## src/rtl/pipe_control.sv

```systemverilog
`default_nettype none
// ============================================================================
// Module   : pipe_control
// Purpose  : ID-stage opcode decode, pipelined EX/M/WB control, load-use
//            bubble insertion, IF flush on taken branch/jump, global hold.
// Revision : 1.0
// ============================================================================
module pipe_control #(
  parameter int OP_W    = 6,
  parameter int REG_W   = 5,
  parameter int ALUOP_W = 2
) (
  input  logic                 clk_i,
  input  logic                 rst_i,
  input  logic [OP_W-1:0]      Op_i,
  input  logic [REG_W-1:0]     RsAddr_i,
  input  logic [REG_W-1:0]     RtAddr_i,
  input  logic                 Eq_i,
  input  logic                 Hold_i,
  output logic                 PCWrite_o,
  output logic                 IFIDWrite_o,
  output logic                 IFFlush_o,
  output logic                 Branch_o,
  output logic                 Jump_o,
  output logic [ALUOP_W+5:0]   Ctrl_o,
  output logic [REG_W-1:0]     ExRt_o,
  output logic                 ALUSrc_o,
  output logic [ALUOP_W-1:0]   ALUOp_o,
  output logic                 RegDst_o,
  output logic                 MemRead_o,
  output logic                 MemWrite_o,
  output logic                 RegWrite_o,
  output logic                 MemtoReg_o,
  output logic                 IllegalOp_o
);

  localparam int c_cw         = ALUOP_W + 6;
  localparam int c_b_alusrc   = 0;
  localparam int c_b_regdst   = ALUOP_W + 1;
  localparam int c_b_memread  = ALUOP_W + 2;
  localparam int c_b_memwrite = ALUOP_W + 3;
  localparam int c_b_regwrite = ALUOP_W + 4;
  localparam int c_b_memtoreg = ALUOP_W + 5;

  localparam logic [OP_W-1:0] c_op_rtype = OP_W'(6'b000000);
  localparam logic [OP_W-1:0] c_op_addi  = OP_W'(6'b001000);
  localparam logic [OP_W-1:0] c_op_lw    = OP_W'(6'b100011);
  localparam logic [OP_W-1:0] c_op_sw    = OP_W'(6'b101011);
  localparam logic [OP_W-1:0] c_op_beq   = OP_W'(6'b000100);
  localparam logic [OP_W-1:0] c_op_j     = OP_W'(6'b000010);

  logic [c_cw-1:0]  w_ctrl;
  logic             w_illegal_op;
  logic             w_is_beq;
  logic             w_is_j;
  logic             w_stall;
  logic             w_run;

  logic [c_cw-1:0]  r_idex_cw;
  logic [REG_W-1:0] r_idex_rt;
  logic             r_exmem_memread;
  logic             r_exmem_memwrite;
  logic             r_exmem_regwrite;
  logic             r_exmem_memtoreg;
  logic             r_memwb_regwrite;
  logic             r_memwb_memtoreg;
  logic             r_illegal;

  always_comb begin
    w_ctrl       = '0;
    w_illegal_op = 1'b0;
    w_is_beq     = 1'b0;
    w_is_j       = 1'b0;
    case (Op_i)
      c_op_rtype: begin
        w_ctrl[ALUOP_W:1]   = ALUOP_W'(3);
        w_ctrl[c_b_regdst]  = 1'b1;
        w_ctrl[c_b_regwrite] = 1'b1;
      end
      c_op_addi: begin
        w_ctrl[c_b_alusrc]   = 1'b1;
        w_ctrl[c_b_regwrite] = 1'b1;
      end
      c_op_lw: begin
        w_ctrl[c_b_alusrc]   = 1'b1;
        w_ctrl[c_b_memread]  = 1'b1;
        w_ctrl[c_b_regwrite] = 1'b1;
        w_ctrl[c_b_memtoreg] = 1'b1;
      end
      c_op_sw: begin
        w_ctrl[c_b_alusrc]   = 1'b1;
        w_ctrl[c_b_memwrite] = 1'b1;
      end
      c_op_beq: begin
        w_ctrl[ALUOP_W:1] = ALUOP_W'(1);
        w_is_beq          = 1'b1;
      end
      c_op_j:  w_is_j = 1'b1;
      default: w_illegal_op = 1'b1;
    endcase
  end

  // The bubble clears ID/EX MemRead, so a stall never lasts past one cycle.
  assign w_stall = r_idex_cw[c_b_memread] & (r_idex_rt != '0) &
                   ((r_idex_rt == RsAddr_i) | (r_idex_rt == RtAddr_i));
  assign w_run   = rst_i & ~Hold_i;

  assign PCWrite_o   = w_run & ~w_stall;
  assign IFIDWrite_o = w_run & ~w_stall;
  assign Branch_o    = w_run & w_is_beq & Eq_i & ~w_stall;
  assign Jump_o      = w_run & w_is_j & ~w_stall;
  assign IFFlush_o   = Branch_o | Jump_o;
  assign Ctrl_o      = w_ctrl;

  always_ff @(posedge clk_i or negedge rst_i) begin
    if (!rst_i) begin
      r_idex_cw        <= '0;
      r_idex_rt        <= '0;
      r_exmem_memread  <= 1'b0;
      r_exmem_memwrite <= 1'b0;
      r_exmem_regwrite <= 1'b0;
      r_exmem_memtoreg <= 1'b0;
      r_memwb_regwrite <= 1'b0;
      r_memwb_memtoreg <= 1'b0;
      r_illegal        <= 1'b0;
    end else if (!Hold_i) begin
      r_idex_cw        <= w_stall ? '0 : w_ctrl;
      r_idex_rt        <= w_stall ? '0 : RtAddr_i;
      r_exmem_memread  <= r_idex_cw[c_b_memread];
      r_exmem_memwrite <= r_idex_cw[c_b_memwrite];
      r_exmem_regwrite <= r_idex_cw[c_b_regwrite];
      r_exmem_memtoreg <= r_idex_cw[c_b_memtoreg];
      r_memwb_regwrite <= r_exmem_regwrite;
      r_memwb_memtoreg <= r_exmem_memtoreg;
      if (w_illegal_op) r_illegal <= 1'b1;
    end
  end

  assign ExRt_o      = r_idex_rt;
  assign ALUSrc_o    = r_idex_cw[c_b_alusrc];
  assign ALUOp_o     = r_idex_cw[ALUOP_W:1];
  assign RegDst_o    = r_idex_cw[c_b_regdst];
  assign MemRead_o   = r_exmem_memread;
  assign MemWrite_o  = r_exmem_memwrite;
  assign RegWrite_o  = r_memwb_regwrite;
  assign MemtoReg_o  = r_memwb_memtoreg;
  assign IllegalOp_o = r_illegal;

endmodule
`default_nettype wire

```

## config.mk

```make
export PLATFORM = asap7
export DESIGN_NAME = pipe_control
export DESIGN_NICKNAME = d
export VERILOG_FILES = /design/src/rtl/pipe_control.sv
export SDC_FILE = /design/constraint.sdc
export NUM_CORES = 1
export LEC_CHECK = 0
export ABC_AREA = 0
export CORE_MARGIN = 1
export CORE_UTILIZATION = 50
export CORNER = TC
export DETAILED_ROUTE_END_ITERATION = 8
export DONT_BUFFER_PORTS = 1
export PLACE_DENSITY = 0.76
export RECOVER_POWER = 100
export SLEW_MARGIN = 25
export SYNTH_ARGS = -nofsm -noshare
export SYNTH_HDL_FRONTEND = slang
export SYNTH_SLANG_ARGS = --single-unit
```

## constraint.sdc

```tcl
# times in ps, capacitances in fF
create_clock -name clk_i -period 380 [get_ports clk_i]
set_input_delay 0 -clock clk_i [delete_from_list [all_inputs] [get_ports clk_i]]
set_output_delay 0 -clock clk_i [all_outputs]
set_load 2 [all_outputs]
```

[Word-level counts from Yosys, hierarchy flattened]
Index checks and enable logic that the tools add are counted.
Word-level totals
  flip-flop bits (word level): 20
  bits in latches: 0
  memory bits (writable): 0
  ROM bits: 0
  input port bits: 20
  output and inout bits: 27
  logic and storage cells: 46
  memories: 0
Operators by class
  add/sub/neg operators: 0
  multipliers: 0
  div/mod/pow operators: 0
  magnitude comparators: 0
  equal/unequal tests: 7
  shifts and indexed selects: 0
  mux-type cells: 10
  bitwise logic cells: 14
  reduce and logical (&&, ||, !) cells: 6
Operators with widths (number)
  equality test 6 bit (second input constant): 2
  equality test 5 bit: 2
  bitwise AND 1 bit: 9
  two-way mux 8 bit: 1
  two-way mux 1 bit: 7
  equality test 6 x 2 -> 1 bit (second input constant): 1
  equality test 6 x 3 -> 1 bit (second input constant): 1
  equality test 6 x 4 -> 1 bit (second input constant): 1
  logical NOT 6 bit: 1
  OR reduction 3 bit: 2
  OR reduction 6 bit: 1
  two-way mux 5 bit: 1
  nonzero test 5 bit: 1
  one-hot mux 2 bit (2 select lines): 1
  inverter 1 bit: 3
  OR 1 bit: 2
  AND reduction 2 bit: 1

[Depth between registers and ports, before layout]
Gate-level depths: netlist (run 1).
  depth in word-level cells: 6
  gate-level depth with buffers: 5
  depth with buffers taken out: 4

[Worst setup path before layout (run 1)]
OpenSTA, ideal clock, no wires.
  path type: flip-flop to flip-flop
  start point: register r_idex_rt[1], in the netlist ExRt_o[1]
  end point: register r_idex_rt[0], in the netlist ExRt_o[0]
  library setup time: 8.5 ps
  arrival: 235.8 ps
  required time: 371.5 ps
  slack: 135.7 ps
  stages on the path, launching flop included: 6
  buffers on the path: 1
  period minus slack after synthesis: 244.3 ps
  path through: DFFASRHQNx1 > XNOR2x2 > OR5x1 > AO21x1 > BUFx6f > OA211x2
On the way
  longest elaborated chain between the ends: 4
  elaborated cells on any way between the ends: 7
  those cells by class: eq/ne: 2; mux: 1; bitwise: 3; reduce/logical: 1
RTL lines
  start: declaration: RTL line 60  | logic [REG_W-1:0] r_idex_rt;
  start signal: assignment: RTL line 128  | r_idex_rt <= w_stall ? '0 : RtAddr_i;
  equality test 5 bit or nonzero test 5 bit (tied branches): RTL line 105, 104
  OR 1 bit or bitwise AND 1 bit (tied branches): RTL line 105, 104
  bitwise AND 1 bit *: RTL line 104  | assign w_stall = r_idex_cw[c_b_memread] & (r_idex_rt != '0) &
  two-way mux 5 bit *: RTL line 128
Mark *: on every way between the ends. The rest lies on a longest branch, timed or not.
A chain may end at the register's enable or synchronous reset.

[Worst setup path after layout (run 1)]
  start point: register r_idex_rt[1], in the netlist ExRt_o[1]
  end point: output port IFFlush_o
On the way
  longest elaborated chain between the ends: 6
  elaborated cells on any way between the ends: 10
  those cells by class: eq/ne: 2; bitwise: 7; reduce/logical: 1
RTL lines
  equality test 5 bit or nonzero test 5 bit (tied branches): RTL line 105, 104
  OR 1 bit or bitwise AND 1 bit (tied branches): RTL line 105, 104
  bitwise AND 1 bit *: RTL line 104
  inverter 1 bit *: RTL line 110, 111
  bitwise AND 1 bit, on equally long branches: RTL line 110, 111
  OR 1 bit *: RTL line 112  | assign IFFlush_o = Branch_o | Jump_o;
  end: declaration: RTL line 22  | output logic IFFlush_o,
Marked as above.

==> summary.txt, run 1 <==
Outcome
  – Status: completed

Critical path
  – CP Cell Sequence: XNOR2x2, OR5x1, AO21x1, OA211x2
  – Critical Path Slowest Stage Cell: DFFASRHQNx1
  – Max stage delay on crit path: approximately 78 ps
  – Worst setup path startpoint: ExRt_o[1]
  – Critical path arrival: 297 ps
  – Crit path depth: 4
  – WS Path Type: flop to output port
  – CP Max Fanout: 4
  – Critical Path RT: approximately 380 ps
  – Worst R2R Path Depth: 4
  – Endpoint class of the critical path: output port
  – WP buf/inv: 0
  – RR Startpoint: ExRt_o[1]
  – Worst setup SP type: flop
  – Crit path max-delay family: compound AO/OA/AOI/OAI gates

Layout
  – Post-Layout Cell Count: 184
  – Final instance area: 18.3 um^2
  – Share of layout cells above drive strength 1: 42.4%
  – Number of diodes: 0
  – Net count, final: 165
  – Syn-to-layout area delta: 16.7%

Route
  – Drt drc: 0
  – DRT Wirelength: roughly 320 um
  – M3 Wirelength: 153 um
  – DR iter-0 viols: 33
  – WL/cell: between 1.5 and 2 um
  – Wire length on M2: just over 100 um
  – Wire length on M4: 28 um
  – Pre-Repair DR Iteration Count: 3
  – DRT antenna net count: 0
  – Vias: 1145
  – Vias per inst: 6.22

Synth
  – Post-synthesis register bit count: 17
  – Synthesized area: 15.6 um^2
  – YS warnings: 1
  – Xor/xnor share of the synthesized area: between 10% and 20%
  – Mean Syn Cell Area: 0.134 um^2
  – Simple-gate share of the synthesized area: 21.5%
  – Adder-cell share of the synthesized area: 0%
  – Sequential-to-total area share from yosys stat: 41.2%
  – Yosys cell types: 20
  – Compound-cell area share of the yosys netlist: 16.1%
  – Largest family of logic cells by synthesized area: simple AND/OR/NAND/NOR gates
  – Synth Instances: 117

Place
  – Area after DPL: 16.6 um^2
  – GPL Wtd Cong: 0.514
  – Inst Count DP: 162
  – DP HPWL: 230 um
  – Number of port buffers: 0

STA
  – RSZ-0062 raised after global routing: false
  – Relative slew margins: 65.0%
  – Total negative slack: 0 ps
  – Final slew viol count: 0
  – Clk_skew: roughly 4.4 ps
  – Hold WS: 2.29 ps
  – Tcrit/Tclk final: between 70% and 80%
  – Final setup violation count: 0
  – Slew @ Worst Pin: 112 ps
  – Minimum clock period: slightly below 300 ps
  – Final Hold Viols: 0
  – Fmax: ~3.4 GHz

Power
  – Internal power: approximately 76 uW
  – Final Power: 114 uW
  – Power per cell area: 6240 nW/um^2
  – Leak Pwr: 0.0114 uW
  – Logic pwr share: 29.2%
  – Sw Ratio: 33.5%
  – Net Switching: 38.2 uW
  – Peak VDD IR: 3.55 mV
  – Clk pwr share: 24.2%
  – Flop pwr share: 46.6%

CTS
  – Hold_buf cts: 18
  – # Post-CTS Setup Buffers: 0
  – CTS sink cnt: 17
  – CTS max path bufs: 2
  – Gates resized, CTS repair: 0
  – CTS Root Cell: BUFx2
  – Latest clock arrival within the worst-skew pair: between 40 and 50 ps
  – CTS tree: done
  – H-tree depth: 1
  – Clock-pin slew on the worst setup and hold paths: approximately 33 ps
  – CTS buffer count: 3

Global routing
  – Vias in the first global route: between 1000 and 1500
  – First-pass GRT wire length: 504 um
  – Overflow after GRT: 0
  – Largest net degree at the start of global routing: 21
  – GRT Overall Usage: 6.92%

Floorplan
  – IO Pins: 47
  – Cell row count: 20
  – Die H: around 7.6 um
  – CORE AREA: 30.0 um^2
  – Total Die Area: 57.7 um^2
  – Die X: 7.59 um
  – Initial Utilization: 52.1%

Min path
  – Min-Delay Path Class: primary input to async pin

Run
  – Max Cap Viol: 0
## cells in the final DEF, fill, tap and decap left out, types with 2 or more instances in the layout
master / synthesis / final
OA21x2: 6 / 6
INVx1: 18 / 18
AND3x1: 7 / 7
OR3x1: 2 / 2
DFFASRHQNx1: 17 / 17
AO21x1: 3 / 3
OR5x1: 3 / 3
AND2x2: 3 / 3
TIEHIx1: 1 / 17
XNOR2x2: 10 / 10
NAND2x1: 8 / 8
OA211x2: 12 / 12
NOR2x1: 4 / 4
OR2x2: 8 / 8
BUFx2: 10 / 21
## worst min-delay path: stages
cell and delay, ps:
BUFx2 13, BUFx2 16, BUFx2 16, BUFx2 41
## cell usage after synthesis (all sizes together)
library cell | instances | area, um^2
AND3 | 7 | 0.612
AND2 | 3 | 0.262
OR3 | 2 | 0.175
XNOR2 | 10 | 1.60
BUF | 11 | 0.875
AND5 | 1 | 0.117
INV | 18 | 0.787
NAND2 | 8 | 0.700
DFFASRHQN | 17 | 6.44
OAI21 | 1 | 0.117
TIEHI | 1 | 0.0437
OA211 | 12 | 1.40
AO21 | 3 | 0.262
AO22 | 1 | 0.131
OR5 | 3 | 0.350
NOR2 | 4 | 0.350
AND4 | 1 | 0.102
OR2 | 8 | 0.700
OA21 | 6 | 0.612
## through the flow
stage | setup WS (ps) | util (%)
finish | 82.7 | 60.8
global placement | 122 | 55.4
CTS | 84.0 | 60.8
floorplan | 136 | -
detailed placement | 122 | 55.4
global route | 73.5 | 60.8
## power groups by stage
stage | combinational (uW) | sequential (uW) | clock (uW)
CTS | 33.3 | 53.1 | 28.1
finish | 33.3 | 53.1 | 27.6
detailed placement | 28.0 | 54.5 | 0
global route | 34.9 | 53.3 | 30.0
global placement | 27.7 | 54.4 | 0
floorplan | 28.4 | 53.9 | 0
## routing by layer
layer / global-route usage, % / share of wire, % / vias to the layer above
M7: 0 / 0 / -
M2: 12.5 / 32 / 605
M6: 0 / 0 / 0
M1: - / - / 416
M5: 4.15 / 9.8 / 0
M4: 2.92 / 8.8 / 39
M3: 14.5 / 48 / 85
## flip-flops by register name, summed over array words and instances (netlist names)
signal / count
MemWrite_o: 1
MemtoReg_o: 1
RegWrite_o: 1
r_exmem_regwrite: 1
MemRead_o: 1
r_idex_cw: 6
IllegalOp_o: 1
ExRt_o: 5
## final cells by class
type                    count  area, um^2
clock inverters             1      0.0875
tie cells                  17       0.744
clock buffers               3       0.219
repair buffers             18        1.31
multi-input cells          70        7.49
flip-flops and latches     17        6.44
well taps                  40        1.17
inverters                  18       0.787
fillers                   171        11.8
## final timing paths
check	slack, ps	to
worst min register to register	69	r_exmem_regwrite
worst min-delay path	2	ExRt_o[1]
max in group asynchronous	352	IllegalOp_o
min in group clk_i	5	ExRt_o[4]
worst max register to register	112	r_idex_cw[1]
worst max-delay path	83	IFFlush_o
## cell families after synthesis
kind of cell	after synthesis
compound gates	23
other cells	1
simple gates	37
xor+xnor	10
flops	17
buf+inv	29
No activity file was read; power rests on OpenSTA's default activity.
==> inputs of run 2 (changes only) <==
--- a/config.mk
+++ b/config.mk
@@ -11,7 +11,7 @@
 export CORNER = TC
 export DETAILED_ROUTE_END_ITERATION = 8
 export DONT_BUFFER_PORTS = 1
-export PLACE_DENSITY = 0.76
+export PLACE_DENSITY = 0.78
 export RECOVER_POWER = 100
 export SLEW_MARGIN = 25
 export SYNTH_ARGS = -nofsm -noshare
==> constraint.sdc (replaced) <==
# times in ps, capacitances in fF
create_clock -name clk_i -period 250 [get_ports clk_i]
set_input_delay 0 -clock clk_i [delete_from_list [all_inputs] [get_ports clk_i]]
set_output_delay 0 -clock clk_i [all_outputs]
set_load 2 [all_outputs]
==> run 2 against run 1 <==
Effect of this change:
- utilization grew 0.63 points
- sequential power grew 52%
- count of clock-buffer cells in the layout increased by 1
- highest routed layer unchanged
- the run now ends with setup timing unresolved
==> summary.txt, run 2 (same netlist as run 1, synthesis figures left out) <==
CTS
  – CTS max path bufs: 2 (unchanged)
  – CTS Root Cell: BUFx2 (unchanged)
  – CTS buffer count: 3 (unchanged)
  – Latest clock arrival within the worst-skew pair: 45 ps (was 46 ps)
  – CTS tree: done (unchanged)
  – CTS sink cnt: 17 (unchanged)
  – Clock-pin slew on the worst setup and hold paths: 31 ps (was 33 ps)
  – H-tree depth: 1 (unchanged)

Route
  – DR iter-0 viols: 44 (was 33)
  – Wire length on M2: 100 um (was 103 um)
  – Pre-Repair DR Iteration Count: 2 (was 3)
  – M3 Wirelength: 158 um (was 153 um)
  – Vias: 1114 (was 1145)
  – Top layer in use: M5 (unchanged)
  – DRT antenna net count: 0 (unchanged)
  – DRT Wirelength: 328 um (was 317 um)
  – Drt drc: 0 (unchanged)
  – Vias per inst: 6.05 (was 6.22)
  – Wire length on M4: 41 um (was 28 um)
  – WL/cell: 1.78 um (was 1.72 um)

Floorplan
  – Die X: 7.59 um (unchanged)
  – Cell row count: 20 (unchanged)
  – CORE AREA: 30.0 um^2 (unchanged)
  – Initial Utilization: 52.1% (unchanged)
  – IO Pins: 47 (unchanged)
  – Die H: 7.59 um (unchanged)
  – Total Die Area: 57.7 um^2 (unchanged)

Place
  – Area after DPL: 16.6 um^2 (unchanged)
  – DP HPWL: 242 um (was 230 um)
  – GPL Wtd Cong: 0.525 (was 0.514)
  – Number of port buffers: 0 (unchanged)
  – Inst Count DP: 162 (unchanged)
  – Pre-CTS setup slack: -8.59 ps (was 122 ps)

Layout
  – Largest register by flop count: r_idex_cw (unchanged)
  – Share of layout cells above drive strength 1: 45.1% (was 42.4%)
  – Syn-to-layout area delta: 17.9% (was 16.7%)
  – Commonest non-fill, non-tap cells in the layout: BUFx2 (20), INVx1 (18), DFFASRHQNx1 (17), TIEHIx1 (17), OA211x2 (12) (was BUFx2 (21), INVx1 (18), DFFASRHQNx1 (17), TIEHIx1 (17), OA211x2 (12))
  – Most common cell after layout, fill and taps aside: BUFx2 (unchanged)
  – Number of diodes: 0 (unchanged)
  – Final instance area: 18.4 um^2 (was 18.3 um^2)
  – Post-Layout Cell Count: 184 (unchanged)
  – Largest register FFs: 6 (unchanged)
  – Net count, final: 165 (unchanged)

Critical path
  – Endpoint class of the critical path: output port (unchanged)
  – Worst setup SP type: flop (unchanged)
  – Max stage delay on crit path: 78 ps (about the same)
  – Critical path arrival: 285 ps (was 297 ps)
  – WP buf/inv: 0 (unchanged)
  – CP Cell Sequence: XNOR2x2, OR5x1, AO21x2, OA211x2 (was XNOR2x2, OR5x1, AO21x1, OA211x2)
  – Crit path max-delay family: flip-flops (was compound AO/OA/AOI/OAI gates)
  – Critical Path Slowest Stage Cell: DFFASRHQNx1 (unchanged)
  – Critical Path RT: 250 ps (was 380 ps)
  – CP Max Fanout: 4 (unchanged)
  – WS Path Type: flop to output port (unchanged)

Min path
  – Min-Delay Path Class: primary input to async pin (unchanged)

STA
  – Final Hold Viols: 0 (unchanged)
  – Worst setup margin: -34.9 ps (was 82.7 ps)
  – Final setup violation count: 12 (was 0)
  – Hold WS: 4.35 ps (was 2.29 ps)
  – Minimum clock period: 285 ps
  – RSZ-0062 raised after global routing: true (was false)
  – Slew @ Worst Pin: 109 ps (was 112 ps)
  – Tcrit/Tclk final: 114%
  – Fmax: approximately 3.5 GHz
  – Clk_skew: 3.98 ps (was 4.38 ps)
  – Relative slew margins: 66.0% (was 65.0%)
  – Final slew viol count: 0 (unchanged)

Global routing
  – Vias in the first global route: 1153 (was 1132)
  – First-pass GRT wire length: 529 um (was 504 um)
  – Overflow after GRT: 0 (unchanged)
  – Largest net degree at the start of global routing: 21 (unchanged)
  – GRT Overall Usage: 7.27% (was 6.92%)

Outcome
  – Status: complete, but fails checks (was completed)
  – Failing checks: setup timing

Run
  – Max Cap Viol: 0 (unchanged)

Power
  – Final Power: 186 uW (was 114 uW)
  – Power per cell area: 10100 nW/um^2 (was 6240 nW/um^2)
  – Leak Pwr: 0.0119 uW (was 0.0114 uW)
  – Peak VDD IR: 5.67 mV (was 3.55 mV)
## run 2: final timing paths
path                              from           end  slack [ps]  cells past startpoint
min in group clk_i             Op_i[2]  r_idex_cw[6]           6                      3
max                          ExRt_o[3]     IFFlush_o         -35                      4
min reg2reg                IllegalOp_o   IllegalOp_o          70                      2
max in group asynchronous        rst_i     ExRt_o[0]         222                      4
max reg2reg                  ExRt_o[3]  r_idex_cw[6]          -2                      4
min                              rst_i  r_idex_cw[5]           4                      4
## run 2: per-stage QoR
step                      util, %  setup TNS, ps
after global placement       55.4          -73.8
final                        61.4           -157
after floorplan                 -              0
after CTS                    61.4           -145
after global routing         61.4           -232
after detailed placement     55.4          -90.6
## run 2: cell type report
class / count / area, um^2
Clock buffer: 4 / 0.423
Fill cell: 161 / 11.6
Inverter: 18 / 0.787
Tap cell: 40 / 1.17
Multi-Input combinational cell: 70 / 7.55
Timing Repair Buffer: 18 / 1.33
Tie cell: 17 / 0.744
Sequential cell: 17 / 6.44
## run 2: what timing repair did
| item | in CTS | in global routing |
|---|---|---|
| setup buffers | 1 | 0 |
| pin swaps | 9 | 1 |
| gates resized for setup | 4 | 0 |
| hold buffers | 17 | 0 |
| endpoints found under the setup margin | 16 | 16 |
| hold endpoints to repair | 34 | 0 |
## run 2: power by group
group,internal (uW),leakage [uW],switching (uW)
registers,74.1,0.00307,6.60
logic,26.5,0.00833,23.8
clock network,29.1,0.000512,25.7
## run 2: worst min-delay path: stages
cell	delay (ps)
BUFx2	13
BUFx2	16
BUFx2	16
BUFx2	42
## run 2: layer usage
layer / vias to the layer above / track usage, %
M6: 0 / 0
M2: 581 / 13.6
M7: - / 0
M1: 416 / -
M5: 0 / 4.37
M4: 32 / 3.42
M3: 85 / 14.5
==> inputs of run 3 (changes only) <==
--- a/config.mk
+++ b/config.mk
@@ -6,12 +6,13 @@
 export NUM_CORES = 1
 export LEC_CHECK = 0
 export ABC_AREA = 0
+export CORE_ASPECT_RATIO = 1.1
 export CORE_MARGIN = 1
 export CORE_UTILIZATION = 50
 export CORNER = TC
 export DETAILED_ROUTE_END_ITERATION = 8
 export DONT_BUFFER_PORTS = 1
-export PLACE_DENSITY = 0.78
+export PLACE_DENSITY_LB_ADDON = 0.2
 export RECOVER_POWER = 100
 export SLEW_MARGIN = 25
 export SYNTH_ARGS = -nofsm -noshare
==> run 3 against run 2 <==
Effect of this change:
- the flow still finishes with violations (setup timing)
- utilization shrank 0.23 points
- first-iteration DRC count shrank 55%
- fmax is essentially flat
- via count shrank 0.36%
- design area shrank 0.47%
- highest routed layer unchanged
- die area is essentially flat
- worst hold slack lost 3.8 ps
- sequential cell count is the same
==> summary.txt, run 3 (same netlist as run 1, synthesis figures left out) <==
Outcome
  – Status: complete, but fails checks (unchanged)
  – Failing checks: setup timing (unchanged)

STA
  – Slew @ Worst Pin: 110 ps (was 109 ps)
  – Clk_skew: 3.71 ps (was 3.98 ps)
  – Relative slew margins: 65.8% (was 66.0%)
  – Worst setup margin: -35.0 ps (was -34.9 ps)
  – Tcrit/Tclk final: 114% (about the same)
  – Final Hold Viols: 0 (unchanged)
  – Minimum clock period: 285 ps (about the same)
  – Hold WS: 0.552 ps (was 4.35 ps)
  – Fmax: 3.51 GHz (about the same)
  – Final setup violation count: 16 (was 12)
  – Total negative slack: -282 ps (was -157 ps)
  – RSZ-0062 raised after global routing: true (unchanged)
  – Final slew viol count: 0 (unchanged)

Critical path
  – R2r setup slk: -15 ps (was -2 ps)
  – CP Max Fanout: 4 (unchanged)
  – Critical path arrival: 285 ps (about the same)
  – Endpoint class of the critical path: output port (unchanged)
  – Worst setup SP type: flop (unchanged)
  – Critical Path RT: 250 ps (about the same)
  – WS Path Type: flop to output port (unchanged)

Layout
  – Net count, final: 165 (unchanged)
  – Filler cells: 174 (was 161)
  – Share of layout cells above drive strength 1: 44.4% (was 45.1%)
  – Final instance area: 18.4 um^2 (about the same)
  – Syn-to-layout area delta: 17.3% (was 17.9%)
  – Commonest non-fill, non-tap cells in the layout: BUFx2 (21), INVx1 (18), DFFASRHQNx1 (17), TIEHIx1 (17), OA211x2 (12) (was BUFx2 (20), INVx1 (18), DFFASRHQNx1 (17), TIEHIx1 (17), OA211x2 (12))
  – Largest register by flop count: r_idex_cw (unchanged)
  – Number of diodes: 0 (unchanged)
  – Largest register FFs: 6 (unchanged)
  – Most common cell after layout, fill and taps aside: BUFx2 (unchanged)

Floorplan
  – Total Die Area: 57.7 um^2 (about the same)
  – IO Pins: 47 (unchanged)
  – Initial Utilization: 52.1% (about the same)
  – Die H: 7.87 um (was 7.59 um)
  – CORE AREA: 30.0 um^2 (about the same)
  – Cell row count: 21 (was 20)
  – Die X: 7.33 um (was 7.59 um)

CTS
  – Latest clock arrival within the worst-skew pair: 44 ps (was 45 ps)
  – H-tree depth: 1 (unchanged)
  – CTS sink cnt: 17 (unchanged)
  – CTS Root Cell: BUFx2 (unchanged)
  – Clock-pin slew on the worst setup and hold paths: 30 ps (was 31 ps)
  – CTS max path bufs: 2 (unchanged)
  – CTS tree: done (unchanged)
  – CTS buffer count: 3 (unchanged)

Place
  – Pre-CTS setup slack: -10.4 ps (was -8.59 ps)
  – GPL Wtd Cong: 0.525 (about the same)
  – Number of port buffers: 0 (unchanged)
  – Area after DPL: 16.7 um^2 (was 16.6 um^2)
  – DP HPWL: 239 um (was 242 um)

Global routing
  – First-pass GRT wire length: 503 um (was 529 um)
  – GRT Overall Usage: 7.08% (was 7.27%)
  – Overflow after GRT: 0 (unchanged)
  – Largest net degree at the start of global routing: 21 (unchanged)
  – Vias in the first global route: 1105 (was 1153)

Route
  – M3 Wirelength: 145 um (was 158 um)
  – WL/cell: 1.71 um (was 1.78 um)
  – Wire length on M2: 100 um (unchanged)
  – DR iter-0 viols: 20 (was 44)
  – DRT Wirelength: 318 um (was 328 um)
  – Vias: 1110 (was 1114)
  – DRT antenna net count: 0 (unchanged)
  – Drt drc: 0 (unchanged)
  – Wire length on M4: 47 um (was 41 um)
  – Pre-Repair DR Iteration Count: 4 (was 2)
  – Vias per inst: 5.97 (was 6.05)

Power
  – Peak VDD IR: 5.23 mV (was 5.67 mV)
  – Final Power: 172 uW (was 186 uW)
  – Leak Pwr: 0.0116 uW (was 0.0119 uW)
  – Power per cell area: 9370 nW/um^2 (was 10100 nW/um^2)

Min path
  – Min-Delay Path Class: primary input to flop (was primary input to async pin)

Run
  – Max Cap Viol: 0 (unchanged)
-- run 3: where the power goes --
| part | switching, uW | internal, uW |
|---|---|---|
| sequential | 6.33 | 74.1 |
| clock | 24.2 | 16.3 |
| combinational | 24.3 | 26.8 |
-- run 3: layer usage --
metal,share of wire [%],global-route usage (%)
M2,31,13.8
M3,46,13.9
M4,15,4.14
M5,7.5,3.25
M6,0,0
M7,0,0
-- run 3: metrics by stage --
stage / utilization, % / std cells
5_1_grt: 61.2 / 186
3_5_place_dp: 55.6 / 164
6_report: 61.2 / 186
2_1_floorplan: - / 133
4_1_cts: 61.0 / 185
3_3_place_gp: 55.6 / 164
-- run 3: final timing paths --
kind / start / endpoint / cells after the start
max: ExRt_o[3] / IFFlush_o / 4
min: Hold_i / MemtoReg_o / 3
max reg2reg: ExRt_o[3] / r_idex_cw[6] / 4
min reg2reg: IllegalOp_o / IllegalOp_o / 2
max in group asynchronous: rst_i / MemWrite_o / 4
min in group asynchronous: rst_i / ExRt_o[4] / 4
-- run 3: what timing repair did --
action	in CTS	in global routing
pin swaps	9	0
gates resized for setup	3	0
hold buffers	15	0
setup buffers	2	1
setup endpoints to repair	16	16
hold endpoints to repair	33	0
-- run 3: critical path, stage by stage (launching register included) --
cell and delay (ps):
DFFASRHQNx1 77, XNOR2x2 42, OR5x1 49, AO21x2 31
OA211x2 41
-- run 3: layout make-up --
cell class | instances | area, um^2 | share of cell area, %
flip-flops and latches | 17 | 6.44 | 35.1
tie cells | 17 | 0.744 | 4.05
well taps | 42 | 1.22 | 6.67
clock buffers | 4 | 0.292 | 1.59
inverters | 18 | 0.787 | 4.29
multi-input cells | 70 | 7.54 | 41.1
repair buffers | 18 | 1.33 | 7.23
